--- config.mk ---
export PLATFORM = asap7
export DESIGN_NAME = pipe_stage_buf_flat
export DESIGN_NICKNAME = d
export VERILOG_FILES = /design/src/rtl/pipe_stage_buf_pkg.sv /design/src/rtl/pipe_stage_buf_if.sv /design/src/rtl/pipe_stall_cnt.sv /design/src/rtl/pipe_stage_buf.sv /design/src/flat_wrapper.sv
export SDC_FILE = /design/constraint.sdc
export NUM_CORES = 1
export LEC_CHECK = 0
export BUFFER_PORTS_ARGS = -buffer_cell BUFx4_ASAP7_75t_R
export CORE_ASPECT_RATIO = 0.7
export CORE_MARGIN = 1
export CORE_UTILIZATION = 57
export CORNER = TC
export CTS_BUF_LIST = BUFx4_ASAP7_75t_R
export CTS_CLUSTER_DIAMETER = 40
export DETAILED_ROUTE_END_ITERATION = 8
export GPL_TIMING_DRIVEN = 0
export HOLD_SLACK_MARGIN = 8.0
export PLACE_DENSITY = 0.79
export SYNTH_ARGS = -nofsm -noshare
export SYNTH_HDL_FRONTEND = slang
export SYNTH_SLANG_ARGS = --single-unit
--- constraint.sdc ---
# times in ps, capacitances in fF
create_clock -name clk -period 310 [get_ports clk]
set_input_delay 62 -clock clk [delete_from_list [all_inputs] [get_ports clk]]
set_output_delay 62 -clock clk [all_outputs]
set_load 5 [all_outputs]
--- src/rtl/pipe_stage_buf_pkg.sv ---
// Shared definitions for the pipeline boundary buffers: reset level, NOP payload
// and occupancy encodings used by every stage boundary.
package pipe_stage_buf_pkg;

  localparam logic RstEnable = 1'b1;

  // RISC-V addi x0,x0,0; IF/ID instances pass {pc, NOP_INSN} as BUBBLE.
  localparam logic [31:0] NOP_INSN = 32'h0000_0013;

  typedef logic [1:0] occ_t;

  localparam occ_t OCC_EMPTY = 2'd0;
  localparam occ_t OCC_ONE   = 2'd1;
  localparam occ_t OCC_FULL  = 2'd2;

endpackage

--- src/rtl/pipe_stage_buf_if.sv ---
// Valid/ready/payload bundle between two pipeline stages.
interface pipe_stage_buf_if #(
  parameter int WIDTH = 64
);
  logic             valid;
  logic             ready;
  logic [WIDTH-1:0] data;

  modport master (output valid, output data, input ready);
  modport slave  (input valid, input data, output ready);
endinterface

--- src/rtl/pipe_stall_cnt.sv ---
// Saturating stall-cycle counter with a synchronous clear that beats increment.
module pipe_stall_cnt
  import pipe_stage_buf_pkg::*;
#(
  parameter int CNT_W = 16
) (
  input  logic             clk,
  input  logic             rst,
  input  logic             inc_i,
  input  logic             clr_i,
  output logic [CNT_W-1:0] cnt_o
);

  logic [CNT_W-1:0] cnt_q, cnt_d;

  always_comb begin
    cnt_d = cnt_q;
    if (clr_i)                     cnt_d = '0;
    else if (inc_i && cnt_q != '1) cnt_d = cnt_q + CNT_W'(1);
  end

  always_ff @(posedge clk) begin
    if (rst == RstEnable) cnt_q <= '0;
    else                  cnt_q <= cnt_d;
  end

  assign cnt_o = cnt_q;

endmodule

--- src/rtl/pipe_stage_buf.sv ---
// Pipeline boundary buffer: valid/ready handshake, optional 2-entry skid with
// registered up-ready, flush, bubble payload when empty, and a stall counter.
module pipe_stage_buf
  import pipe_stage_buf_pkg::*;
#(
  parameter int               WIDTH  = 64,
  parameter int               SKID   = 1,
  parameter logic [WIDTH-1:0] BUBBLE = '0,
  parameter int               CNT_W  = 16
) (
  input  logic                 clk,
  input  logic                 rst,
  input  logic                 flush_i,
  input  logic                 stall_clr_i,
  pipe_stage_buf_if.slave      up,
  pipe_stage_buf_if.master     dn,
  output logic [1:0]           occ_o,
  output logic [CNT_W-1:0]     stall_cnt_o
);

  logic             push, pop;
  logic             up_rdy, dn_vld;
  logic [WIDTH-1:0] main_pl;
  logic [1:0]       occ;

  assign push = up.valid & up_rdy;
  assign pop  = dn_vld & dn.ready;

  if (SKID != 0) begin : gen_skid
    occ_t             occ_q, occ_d;
    logic [WIDTH-1:0] main_q, main_d, skid_q, skid_d;
    logic             rdy_q;

    always_comb begin
      occ_d  = occ_q;
      main_d = main_q;
      skid_d = skid_q;
      case (occ_q)
        OCC_EMPTY: begin
          if (push) begin
            occ_d  = OCC_ONE;
            main_d = up.data;
          end
        end
        OCC_ONE: begin
          if (push && pop) begin
            main_d = up.data;
          end else if (push) begin
            occ_d  = OCC_FULL;
            skid_d = up.data;
          end else if (pop) begin
            occ_d  = OCC_EMPTY;
          end
        end
        OCC_FULL: begin
          if (pop) begin
            occ_d  = OCC_ONE;
            main_d = skid_q;
          end
        end
        default: occ_d = OCC_EMPTY;
      endcase
      if (flush_i) occ_d = OCC_EMPTY;
    end

    // up_ready is a flop of the next occupancy so dn_ready never reaches it.
    always_ff @(posedge clk) begin
      if (rst == RstEnable) begin
        occ_q <= OCC_EMPTY;
        rdy_q <= 1'b1;
      end else begin
        occ_q <= occ_d;
        rdy_q <= (occ_d != OCC_FULL);
      end
    end

    always_ff @(posedge clk) begin
      main_q <= main_d;
      skid_q <= skid_d;
    end

    assign up_rdy  = rdy_q;
    assign dn_vld  = (occ_q != OCC_EMPTY);
    assign occ     = occ_q;
    assign main_pl = main_q;
  end else begin : gen_single
    logic             vld_q, vld_d;
    logic [WIDTH-1:0] main_q, main_d;

    always_comb begin
      vld_d  = vld_q;
      main_d = main_q;
      if (push) begin
        vld_d  = 1'b1;
        main_d = up.data;
      end else if (pop) begin
        vld_d  = 1'b0;
      end
      if (flush_i) vld_d = 1'b0;
    end

    always_ff @(posedge clk) begin
      if (rst == RstEnable) vld_q <= 1'b0;
      else                  vld_q <= vld_d;
    end

    always_ff @(posedge clk) begin
      main_q <= main_d;
    end

    assign up_rdy  = ~vld_q | dn.ready;
    assign dn_vld  = vld_q;
    assign occ     = {1'b0, vld_q};
    assign main_pl = main_q;
  end

  assign up.ready = up_rdy;
  assign dn.valid = dn_vld;
  assign dn.data  = dn_vld ? main_pl : BUBBLE;
  assign occ_o    = occ;

  pipe_stall_cnt #(
    .CNT_W (CNT_W)
  ) u_stall_cnt (
    .clk   (clk),
    .rst   (rst),
    .inc_i (dn_vld & ~dn.ready),
    .clr_i (stall_clr_i),
    .cnt_o (stall_cnt_o)
  );

endmodule

--- src/flat_wrapper.sv ---
// flat-port wrapper written by rule: the top's interface ports become plain ports
module pipe_stage_buf_flat import pipe_stage_buf_pkg::*;
#(
  parameter int               WIDTH  = 64,
  parameter int               SKID   = 1,
  parameter logic [WIDTH-1:0] BUBBLE = '0,
  parameter int               CNT_W  = 16
)
  (clk, rst, flush_i, stall_clr_i, occ_o, stall_cnt_o, up_valid, up_data, up_ready, dn_valid, dn_data, dn_ready);
  pipe_stage_buf_if #(.WIDTH(WIDTH)) up_i ();
  pipe_stage_buf_if #(.WIDTH(WIDTH)) dn_i ();
  input  logic clk;
  input  logic rst;
  input  logic flush_i;
  input  logic stall_clr_i;
  output logic [1:0] occ_o;
  output logic [CNT_W-1:0] stall_cnt_o;
  input wire logic [$bits(up_i.valid)-1:0] up_valid;
  input wire logic [$bits(up_i.data)-1:0] up_data;
  output wire logic [$bits(up_i.ready)-1:0] up_ready;
  output wire logic [$bits(dn_i.valid)-1:0] dn_valid;
  output wire logic [$bits(dn_i.data)-1:0] dn_data;
  input wire logic [$bits(dn_i.ready)-1:0] dn_ready;
  assign up_i.valid = up_valid;
  assign up_i.data = up_data;
  assign up_ready = up_i.ready;
  assign dn_valid = dn_i.valid;
  assign dn_data = dn_i.data;
  assign dn_i.ready = dn_ready;
  pipe_stage_buf #(.WIDTH(WIDTH), .SKID(SKID), .BUBBLE(BUBBLE), .CNT_W(CNT_W)) u_core (.clk(clk), .rst(rst), .flush_i(flush_i), .stall_clr_i(stall_clr_i), .up(up_i), .dn(dn_i), .occ_o(occ_o), .stall_cnt_o(stall_cnt_o));
endmodule
==> results of run 1 <==
## layout make-up
cell class	instances	area share
multi-input combinational	532	0.404
sequential	147	0.323
tap	82	0.0180
inverter	88	0.0295
clock inverter	13	0.00803
buffer	64	0.0474
timing repair buffer	183	0.156
clock buffer	18	0.0139
## metrics by stage
stage | setup slack, ps | cells
global route | -15.5 | 1127
CTS | -13.0 | 1108
floorplan | 34.9 | 833
finish | -3.96 | 1127
global placement | -8.25 | 1068
detailed placement | -8.39 | 1068
## registers in the layout, indices dropped and copies added (netlist names)
register,count
u_core.up.ready,1
u_core.gen_skid.main_q,64
u_core.u_stall_cnt.cnt_o,16
u_core.gen_skid.skid_q,64
u_core.occ_o,2
## worst register-to-register path: stages (launching register included)
cell and delay (ps):
DFFHQNx1 60, BUFx3 30, BUFx3 21, OR2x2 26, AND4x1 23, BUFx2 35
BUFx2 40, OR3x1 41, OAI21x1 9
## cells in the mapped netlist, types with 3 or more instances
| cell type | number |
|---|---|
| DFFHQNx1 | 147 |
| NOR2x1 | 133 |
| OR3x1 | 133 |
| INVx1 | 87 |
| OA21x2 | 72 |
| AO21x1 | 70 |
| OAI21x1 | 65 |
| BUFx2 | 52 |
| BUFx3 | 13 |
| AND3x1 | 10 |
| OR4x1 | 6 |
| AOI21x1 | 5 |
| NAND2x1 | 5 |
| OR2x2 | 5 |
| AND2x2 | 4 |
| NOR3x1 | 4 |
| AND3x2 | 3 |
## path summary, 6_finish.rpt
check	from	depth (start not counted)	to	slack, ps
max reg2reg	u_core.occ_o[0]	8	u_core.gen_skid.main_q[22]	13
min	up_data[28]	2	u_core.gen_skid.skid_q[28]	13
max	u_core.occ_o[1]	5	dn_data[29]	-4
min reg2reg	u_core.u_stall_cnt.cnt_o[2]	1	u_core.u_stall_cnt.cnt_o[2]	57
## routing by layer
| layer | track usage | vias to the layer above | wire length [um] |
|---|---|---|---|
| M7 | 0 | - | 0 |
| M6 | 0 | 0 | 0 |
| M5 | 0.0395 | 0 | 95 |
| M4 | 0.0369 | 110 | 239 |
| M3 | 0.202 | 480 | 1030 |
| M2 | 0.288 | 4187 | 927 |
| M1 | - | 3159 | - |
## power by group through the flow
stage	Combinational, W	Sequential, W	Clock (W)
finish	0.000320	0.000786	0.000337
global route	0.000335	0.000792	0.000353
CTS	0.000314	0.000784	0.000337
detailed placement	0.000291	0.000801	0
global placement	0.000289	0.000800	0
floorplan	0.000230	0.000795	0
## timing repair
action,in CTS,in global routing
hold endpoints to repair,0,19
setup endpoints to repair,65,66
pin swaps,0,1
cloned,7,0
resized for setup,166,11
hold buffers,0,19
setup buffers,2,2
## logic make-up after synthesis
family	after synthesis
AO/OA/AOI/OAI	217
buffers and inverters	154
flip-flops	147
AND/OR/NAND/NOR	315
==> flow_summary.ini, run 1 <==
[critical_path]
path_max_fanout = 5
cp_slowest_cell = DFFHQNx1
crit_top_cell = BUFx6f
cp-start-kind = register
critPathMaxStageDelay_ps = 61
critical_path_class = reg2out
worstPathCellList = AND2x4, BUFx6f, BUFx12f, NOR2x2, BUFx6f
path_buf_inv = 3
crit_family = buffers and inverters
cp_data_required_time_ps = 248
end_kind = output port
worst_ep_arrival_time_ps = 252

[synth]
synthAdderAreaFrac = 0
synthCells = 833
synth_cell_types = 30
yosys.area_share.simple = 0.278
synth.area.top_cells = DFFHQNx1, NOR2x1, OR3x1, OAI21x1, OA21x2
yosys.area.top_type_share = 0.415
async_flop_share = 0
synth_comb_area_leader = simple AND/OR/NAND/NOR gates
yosysSeqAreaShare = 0.415
synth_compound_area_frac = 0.219
syn_nets = 903
synthFlopType = DFFHQNx1
syn_area_um2 = 103
yosysTopAreaCell = DFFHQNx1
synth_xor_area_frac = 0
yosys_warnings = 1
postSynthAreaPerCell_um2 = 0.124
synth-seq-cells = 147

[global_route]
grt_pass1_vias = 7286
grt_pass1_wl_mm = 3.54
grt_usage = 0.114
grt_max_degree = 17
grt_overflow = 0

[timing]
maxSlewViolCount = 0
worst_slew_pin_slew_ps = 61.2
period_share = 1.01
tns_ps = -61.9
fmax_mhz = 3190
setup_slack_ps = -3.96
finalHoldViolCount = 0
fin_hold_ws_ps = 12.6
finalSetupViolations = 34
grt_setup_unrepaired = yes
slew_headroom = 0.809
clock_skew_ps = 5.78
post-route-min-period_ps = 314

[floorplan]
rows = 41
die-area_um2 = 240
ios = 154
start_util = 0.581
die_h_um = 13.3
die_w_um = 18.1
core_area_um2 = 178

[clock_network]
cts_tree = done
htreeDepth = 4
cts_root_buf = BUFx4
clockBufferDepth = 2
clock_sinks = 147
clk_latency_ps = 77
cts_buffers = 17
clk_pin_slew_ps = 27

[pwr]
pwr-share-comb = 0.222
p_sw_frac = 0.299
p_per_area_nw_per_um2 = 10900
leakage_nw = 132
finalPower_w = 0.00144
p_clk_frac = 0.234
power_frac_seq = 0.544
p_sw_w = 0.000431
peakVddDrop_mv = 6.09
p_int_w = 0.00101

[cells_and_area]
final_cell_mix = DFFHQNx1, OR3x1, BUFx4, NOR2x1, INVx1
drive_gt1_frac = 0.394
nNetsFinal = 1103
area_growth_pct = 28.5
final_core_util = 0.747
diodes = 0
layout_commonest_cell = DFFHQNx1
register_area_um2 = 42.9
design_area_um2 = 133
n_fill_cell = 964
multi_input_area_um2 = 53.6

[job]
cap_violations = 0

[route]
avgRoutedWirePerCell_um = 2.03
ant_nets = 0
drt_iter0_markers = 110
drc_errors = 0
routed_wl_mm = 2.29
num_vias = 7936
drtPass1Iterations = 3
routed_via_density = 7.04

[place]
io_buffer_count = 153
gp_congestion = 0.559
hpwl_mm = 1.56
place_area_um2 = 121

[worst_hold_path]
hold_class = in2reg

[outcome]
status = complete, but fails checks
failed_checks = negative setup slack
No activity file was read; power rests on OpenSTA's default activity.
==> run 2: changes to the inputs <==
--- a/config.mk
+++ b/config.mk
@@ -5,7 +5,9 @@
 export SDC_FILE = /design/constraint.sdc
 export NUM_CORES = 1
 export LEC_CHECK = 0
+export ABC_AREA = 1
 export BUFFER_PORTS_ARGS = -buffer_cell BUFx4_ASAP7_75t_R
+export CAP_MARGIN = 20
 export CORE_ASPECT_RATIO = 0.7
 export CORE_MARGIN = 1
 export CORE_UTILIZATION = 57
==> flow_summary.ini, run 2 <==
[outcome]
status = complete, but fails checks
failed_checks = negative setup slack

[route]
num_vias = 7216
routed_via_density = 6.64
ant_nets = 0
routed_wl_mm = 2.07
avgRoutedWirePerCell_um = 1.91
drtPass1Iterations = 4
drt_iter0_markers = 111
drc_errors = 0

[clock_network]
clock_sinks = 147
clk_pin_slew_ps = 28
cts_tree = done
cts_buffers = 17
cts_root_buf = BUFx4
htreeDepth = 4
clk_latency_ps = 77
clockBufferDepth = 2

[critical_path]
end_kind = output port
worst_ep_arrival_time_ps = 253
reg2reg_depth = 8
cp_data_required_time_ps = 248
cp-start-kind = register
critical_path_class = reg2out
path_max_fanout = 8
r2r_setup_slack_ps = 25

[timing]
tns_ps = -168
fmax_mhz = 3170
finalHoldViolCount = 0
grt_setup_unrepaired = yes
maxSlewViolCount = 0
fin_hold_ws_ps = 12.5
worst_slew_pin_slew_ps = 110
setup_slack_ps = -5.27
slew_headroom = 0.656
clock_skew_ps = 5.95
finalSetupViolations = 62
period_share = 1.02
post-route-min-period_ps = 315

[cells_and_area]
area_growth_pct = 30.0
nNetsFinal = 1062
final_cell_mix = NOR2x1, AO21x1, DFFHQNx1, BUFx4, BUFx6f
register_area_um2 = 42.9
layout_commonest_cell = NOR2x1
n_fill_cell = 847
drive_gt1_frac = 0.344
diodes = 0
multi_input_area_um2 = 53.5

[floorplan]
die_w_um = 17.9
ios = 154
die_h_um = 13.2
start_util = 0.576
core_area_um2 = 176
rows = 41
die-area_um2 = 236

[global_route]
grt_util_m2 = 0.261
grt_pass1_vias = 6835
grt_usage = 0.106
grt_pass1_wl_mm = 3.29
grt-busiest-layer = M2
use_m3 = 0.191
use_m4 = 0.0393
grt_max_degree = 17
grt_overflow = 0

[pwr]
finalPower_w = 0.00148
pwr-share-comb = 0.217
p_int_w = 0.00103
p_sw_frac = 0.304
peakVddDrop_mv = 5.62
p_per_area_nw_per_um2 = 11300
leakage_nw = 132
p_clk_frac = 0.237
power_frac_seq = 0.546
p_sw_w = 0.000451

[synth]
yosys_warnings = 1
synthCells = 789
synth_cell_types = 27
syn_area_um2 = 101
synth-seq-cells = 147
yosysMostFrequentCell = NOR2x1
yosys.area.top_type_share = 0.423
syn_nets = 859
synthFlopType = DFFHQNx1
synth.area.top_cells = DFFHQNx1, NOR2x1, AO21x1, AO21x2, NAND2x1
synth_common_cells = NOR2x1, AO21x1, DFFHQNx1, INVx1, NAND2x1
async_flop_share = 0
postSynthAreaPerCell_um2 = 0.128
yosysTopAreaCell = DFFHQNx1
yosysSeqAreaShare = 0.423

[job]
cap_violations = 0

[worst_hold_path]
min_path_cells = 2
hold_class = in2reg

[place]
gp_congestion = 0.565
hpwl_mm = 1.53
io_buffer_count = 153
## run 2: cell count changes after synthesis, moves of 11 or more
cell,before,now
AO21x1,70,180
OA21x2,72,6
NAND2x1,5,22
NOR2x1,133,292
INVx1,87,28
BUFx2,52,17
OAI21x1,65,8
BUFx6f,0,11
OR3x1,133,1
AO21x2,0,20
## run 2: final cells by class
class,instances,share of cell area
timing repair buffer,185,0.162
tap,82,0.0182
inverter,30,0.0106
buffer,48,0.0525
multi-input combinational,563,0.406
clock inverter,14,0.0115
clock buffer,18,0.0140
sequential,147,0.326
## run 2: timing repair
action / 4_1_cts / 5_1_grt
pin swaps: 1 / 1
setup buffers: 4 / 2
hold endpoints to repair: 0 / 21
endpoints found under the setup margin: 65 / 63
resized for setup: 137 / 49
cloned: 3 / 3
hold buffers: 0 / 21
## run 2: power groups by stage
stage                     Sequential (W)  Combinational, W  Clock (W)
after CTS                       0.000803          0.000310   0.000354
after detailed placement        0.000825          0.000291          0
after global placement          0.000823          0.000286          0
final                           0.000810          0.000322   0.000351
after floorplan                 0.000818          0.000229          0
after global routing            0.000816          0.000336   0.000372
## run 2: kinds of logic (layout without fill, tap and decap cells)
family,count (synthesis),after routing,synth area share
AO/OA/AOI/OAI,229,229,0.209
XOR/XNOR,1,1,0.00158
buffers and inverters,79,295,0.0713
flip-flops,147,147,0.423
AND/OR/NAND/NOR,333,333,0.295
## run 2: critical path, stage by stage, from the launching register on
cell and delay, ps:
DFFHQNx1 60, AND2x4 29, BUFx12f 25, BUFx12f 23, NOR2x2 11, BUFx6f 22
## run 2: path summary, 6_finish.rpt
kind / from / to
hold reg to reg: u_core.u_stall_cnt.cnt_o[15] / u_core.u_stall_cnt.cnt_o[15]
hold / removal: up_data[50] / u_core.gen_skid.skid_q[50]
setup reg to reg: u_core.occ_o[0] / u_core.gen_skid.main_q[49]
setup / recovery: u_core.occ_o[0] / dn_data[51]
## run 2: metal layers
metal / up-vias / wire [um]
M4: 91 / 230
M7: - / 0
M2: 3752 / 844
M1: 2943 / -
M5: 2 / 77
M6: 0 / 0
M3: 428 / 918
## run 2: through the flow
stage               area, um2  setup slack, ps   util  instances
floorplan                 101             39.5      -        789
global placement          119            0.154  0.679       1024
detailed placement        119            -1.58  0.679       1024
CTS                       127            -5.66  0.724       1063
global route              132            -15.1  0.749       1087
finish                    132            -5.27  0.749       1087
==> run 3: changes to the inputs <==
--- a/config.mk
+++ b/config.mk
@@ -8,7 +8,6 @@
 export ABC_AREA = 1
 export BUFFER_PORTS_ARGS = -buffer_cell BUFx4_ASAP7_75t_R
 export CAP_MARGIN = 20
-export CORE_ASPECT_RATIO = 0.7
 export CORE_MARGIN = 1
 export CORE_UTILIZATION = 57
 export CORNER = TC
==> flow_summary.ini, run 3 (synthesis results as in run 2) <==
[pwr]
peakVddDrop_mv = 3.80
p_per_area_nw_per_um2 = 11300
leakage_nw = 126

[worst_hold_path]
hold_class = in2reg

[critical_path]
critical_path_class = reg2out
critPathMaxStageDelay_ps = 61
cp_data_required_time_ps = 248
path_max_fanout = 10
cp_slowest_cell = DFFHQNx1
crit_top_cell = BUFx12f
cp-start-kind = register
worstPathCellList = AND2x4, BUFx12f, BUFx12f, NOR2x1, BUFx6f
crit_family = buffers and inverters
path_buf_inv = 3
end_kind = output port
worst_ep_arrival_time_ps = 251

[timing]
finalHoldViolCount = 0
post-route-min-period_ps = 313
fmax_mhz = 3200
period_share = 1.01
finalSetupViolations = 41
clock_skew_ps = 5.65
slew_headroom = 0.656
setup_slack_ps = -2.87
grt_setup_unrepaired = yes
maxSlewViolCount = 0
worst_slew_pin_slew_ps = 110
fin_hold_ws_ps = 14.1

[cells_and_area]
nNetsFinal = 1046
diodes = 0
final_cell_mix = NOR2x1, AO21x1, DFFHQNx1, BUFx4, BUFx6f
area_growth_pct = 26.3
final_core_util = 0.727
layout_commonest_cell = NOR2x1
drive_gt1_frac = 0.303

[job]
cap_violations = 0

[floorplan]
core_area_um2 = 176
rows = 49
die_w_um = 15.3
die-area_um2 = 235
start_util = 0.576
die_h_um = 15.3
ios = 154

[place]
gp_congestion = 0.586
io_buffer_count = 153
hpwl_mm = 1.52

[clock_network]
htreeDepth = 4
cts_buffers = 17
clockBufferDepth = 2
clock_sinks = 147
cts_tree = done
cts_root_buf = BUFx4
clk_latency_ps = 75
clk_pin_slew_ps = 26

[global_route]
grt_pass1_wl_mm = 3.21
grt_overflow = 0
grt_pass1_vias = 6968
grt_max_degree = 17
grt_usage = 0.106

[route]
ant_nets = 0
wl_m3_um = 966
drt_iter0_markers = 129
num_vias = 7090
routed_via_density = 6.53
drtPass1Iterations = 3
wl_m4_um = 180
avgRoutedWirePerCell_um = 1.85
routed_wl_mm = 2.01
m2_length_um = 775
drc_errors = 0

[outcome]
status = complete, but fails checks
failed_checks = negative setup slack
## run 3: changes by cell type in the layout (fill, tap and decap cells not counted), sizes merged
cell / previous run / this run
BUF: 251 / 234
CKINVDC: 1 / 0
INV: 43 / 44
## run 3: report_power, final
part / internal [W] / total [W] / switching [W] / leakage [nW]
Sequential: 0.000715 / 0.000805 / 0.0000893 / 33.6
Combinational: 0.000183 / 0.000311 / 0.000128 / 89.2
Clock: 0.000118 / 0.000328 / 0.000210 / 3.28
Total: 0.00102 / 0.00144 / 0.000428 / 126
## run 3: layout make-up
class | count | area [um2]
Buffer | 49 | 7.00
Clock buffer | 17 | 1.74
Clock inverter | 14 | 1.12
Fill cell | 935 | 47.9
Inverter | 30 | 1.40
Multi-Input combinational cell | 563 | 51.7
Sequential cell | 147 | 42.9
Tap cell | 98 | 2.86
Timing Repair Buffer | 168 | 19.2
## run 3: what timing repair did
| action | 4_1_cts | 5_1_grt |
|---|---|---|
| setup endpoints to repair | 65 | 65 |
| gates cloned | 2 | 0 |
| gates resized for setup | 136 | 3 |
| setup buffers | 3 | 1 |
| hold endpoints to repair | 0 | 9 |
| pin swaps | 1 | 1 |
| hold buffers | 0 | 9 |
## run 3: final timing paths
| check | startpoint | to | slack (ps) | cells after the start |
|---|---|---|---|---|
| min reg2reg | u_core.u_stall_cnt.cnt_o[15] | u_core.u_stall_cnt.cnt_o[15] | 60 | 1 |
| min | up_data[41] | u_core.gen_skid.skid_q[41] | 14 | 2 |
| max | u_core.occ_o[0] | dn_data[37] | -3 | 5 |
| max reg2reg | u_core.occ_o[0] | u_core.gen_skid.main_q[59] | 26 | 8 |
## run 3: metrics by stage
step	std cells	instance area (um2)	setup TNS, ps	setup slack (ps)	total power, W
floorplan	789	101	0	39.5	0.00105
global placement	1040	120	0	3.65	0.00111
detailed placement	1040	120	-2.30	-1.97	0.00112
CTS	1076	127	-163	-7.04	0.00144
global route	1086	128	-897	-17.1	0.00148
finish	1086	128	-62.6	-2.87	0.00144
## run 3: worst register-to-register path, stage delays in order, from the launching register on
cell and delay (ps):
DFFHQNx1 61, AND2x4 28, BUFx3 21, NOR2x2 23, INVx4 20, AND3x4 32
BUFx4f 28, BUFx3 34, AO21x2 25
## run 3: per-layer routing
metal	part of all wire	up-vias	GRT usage
M5	0.046	2	0.0390
M4	0.089	101	0.0388
M3	0.48	367	0.211
M2	0.38	3710	0.232
M1	-	2910	-
M6	0	0	0
M7	0	-	0
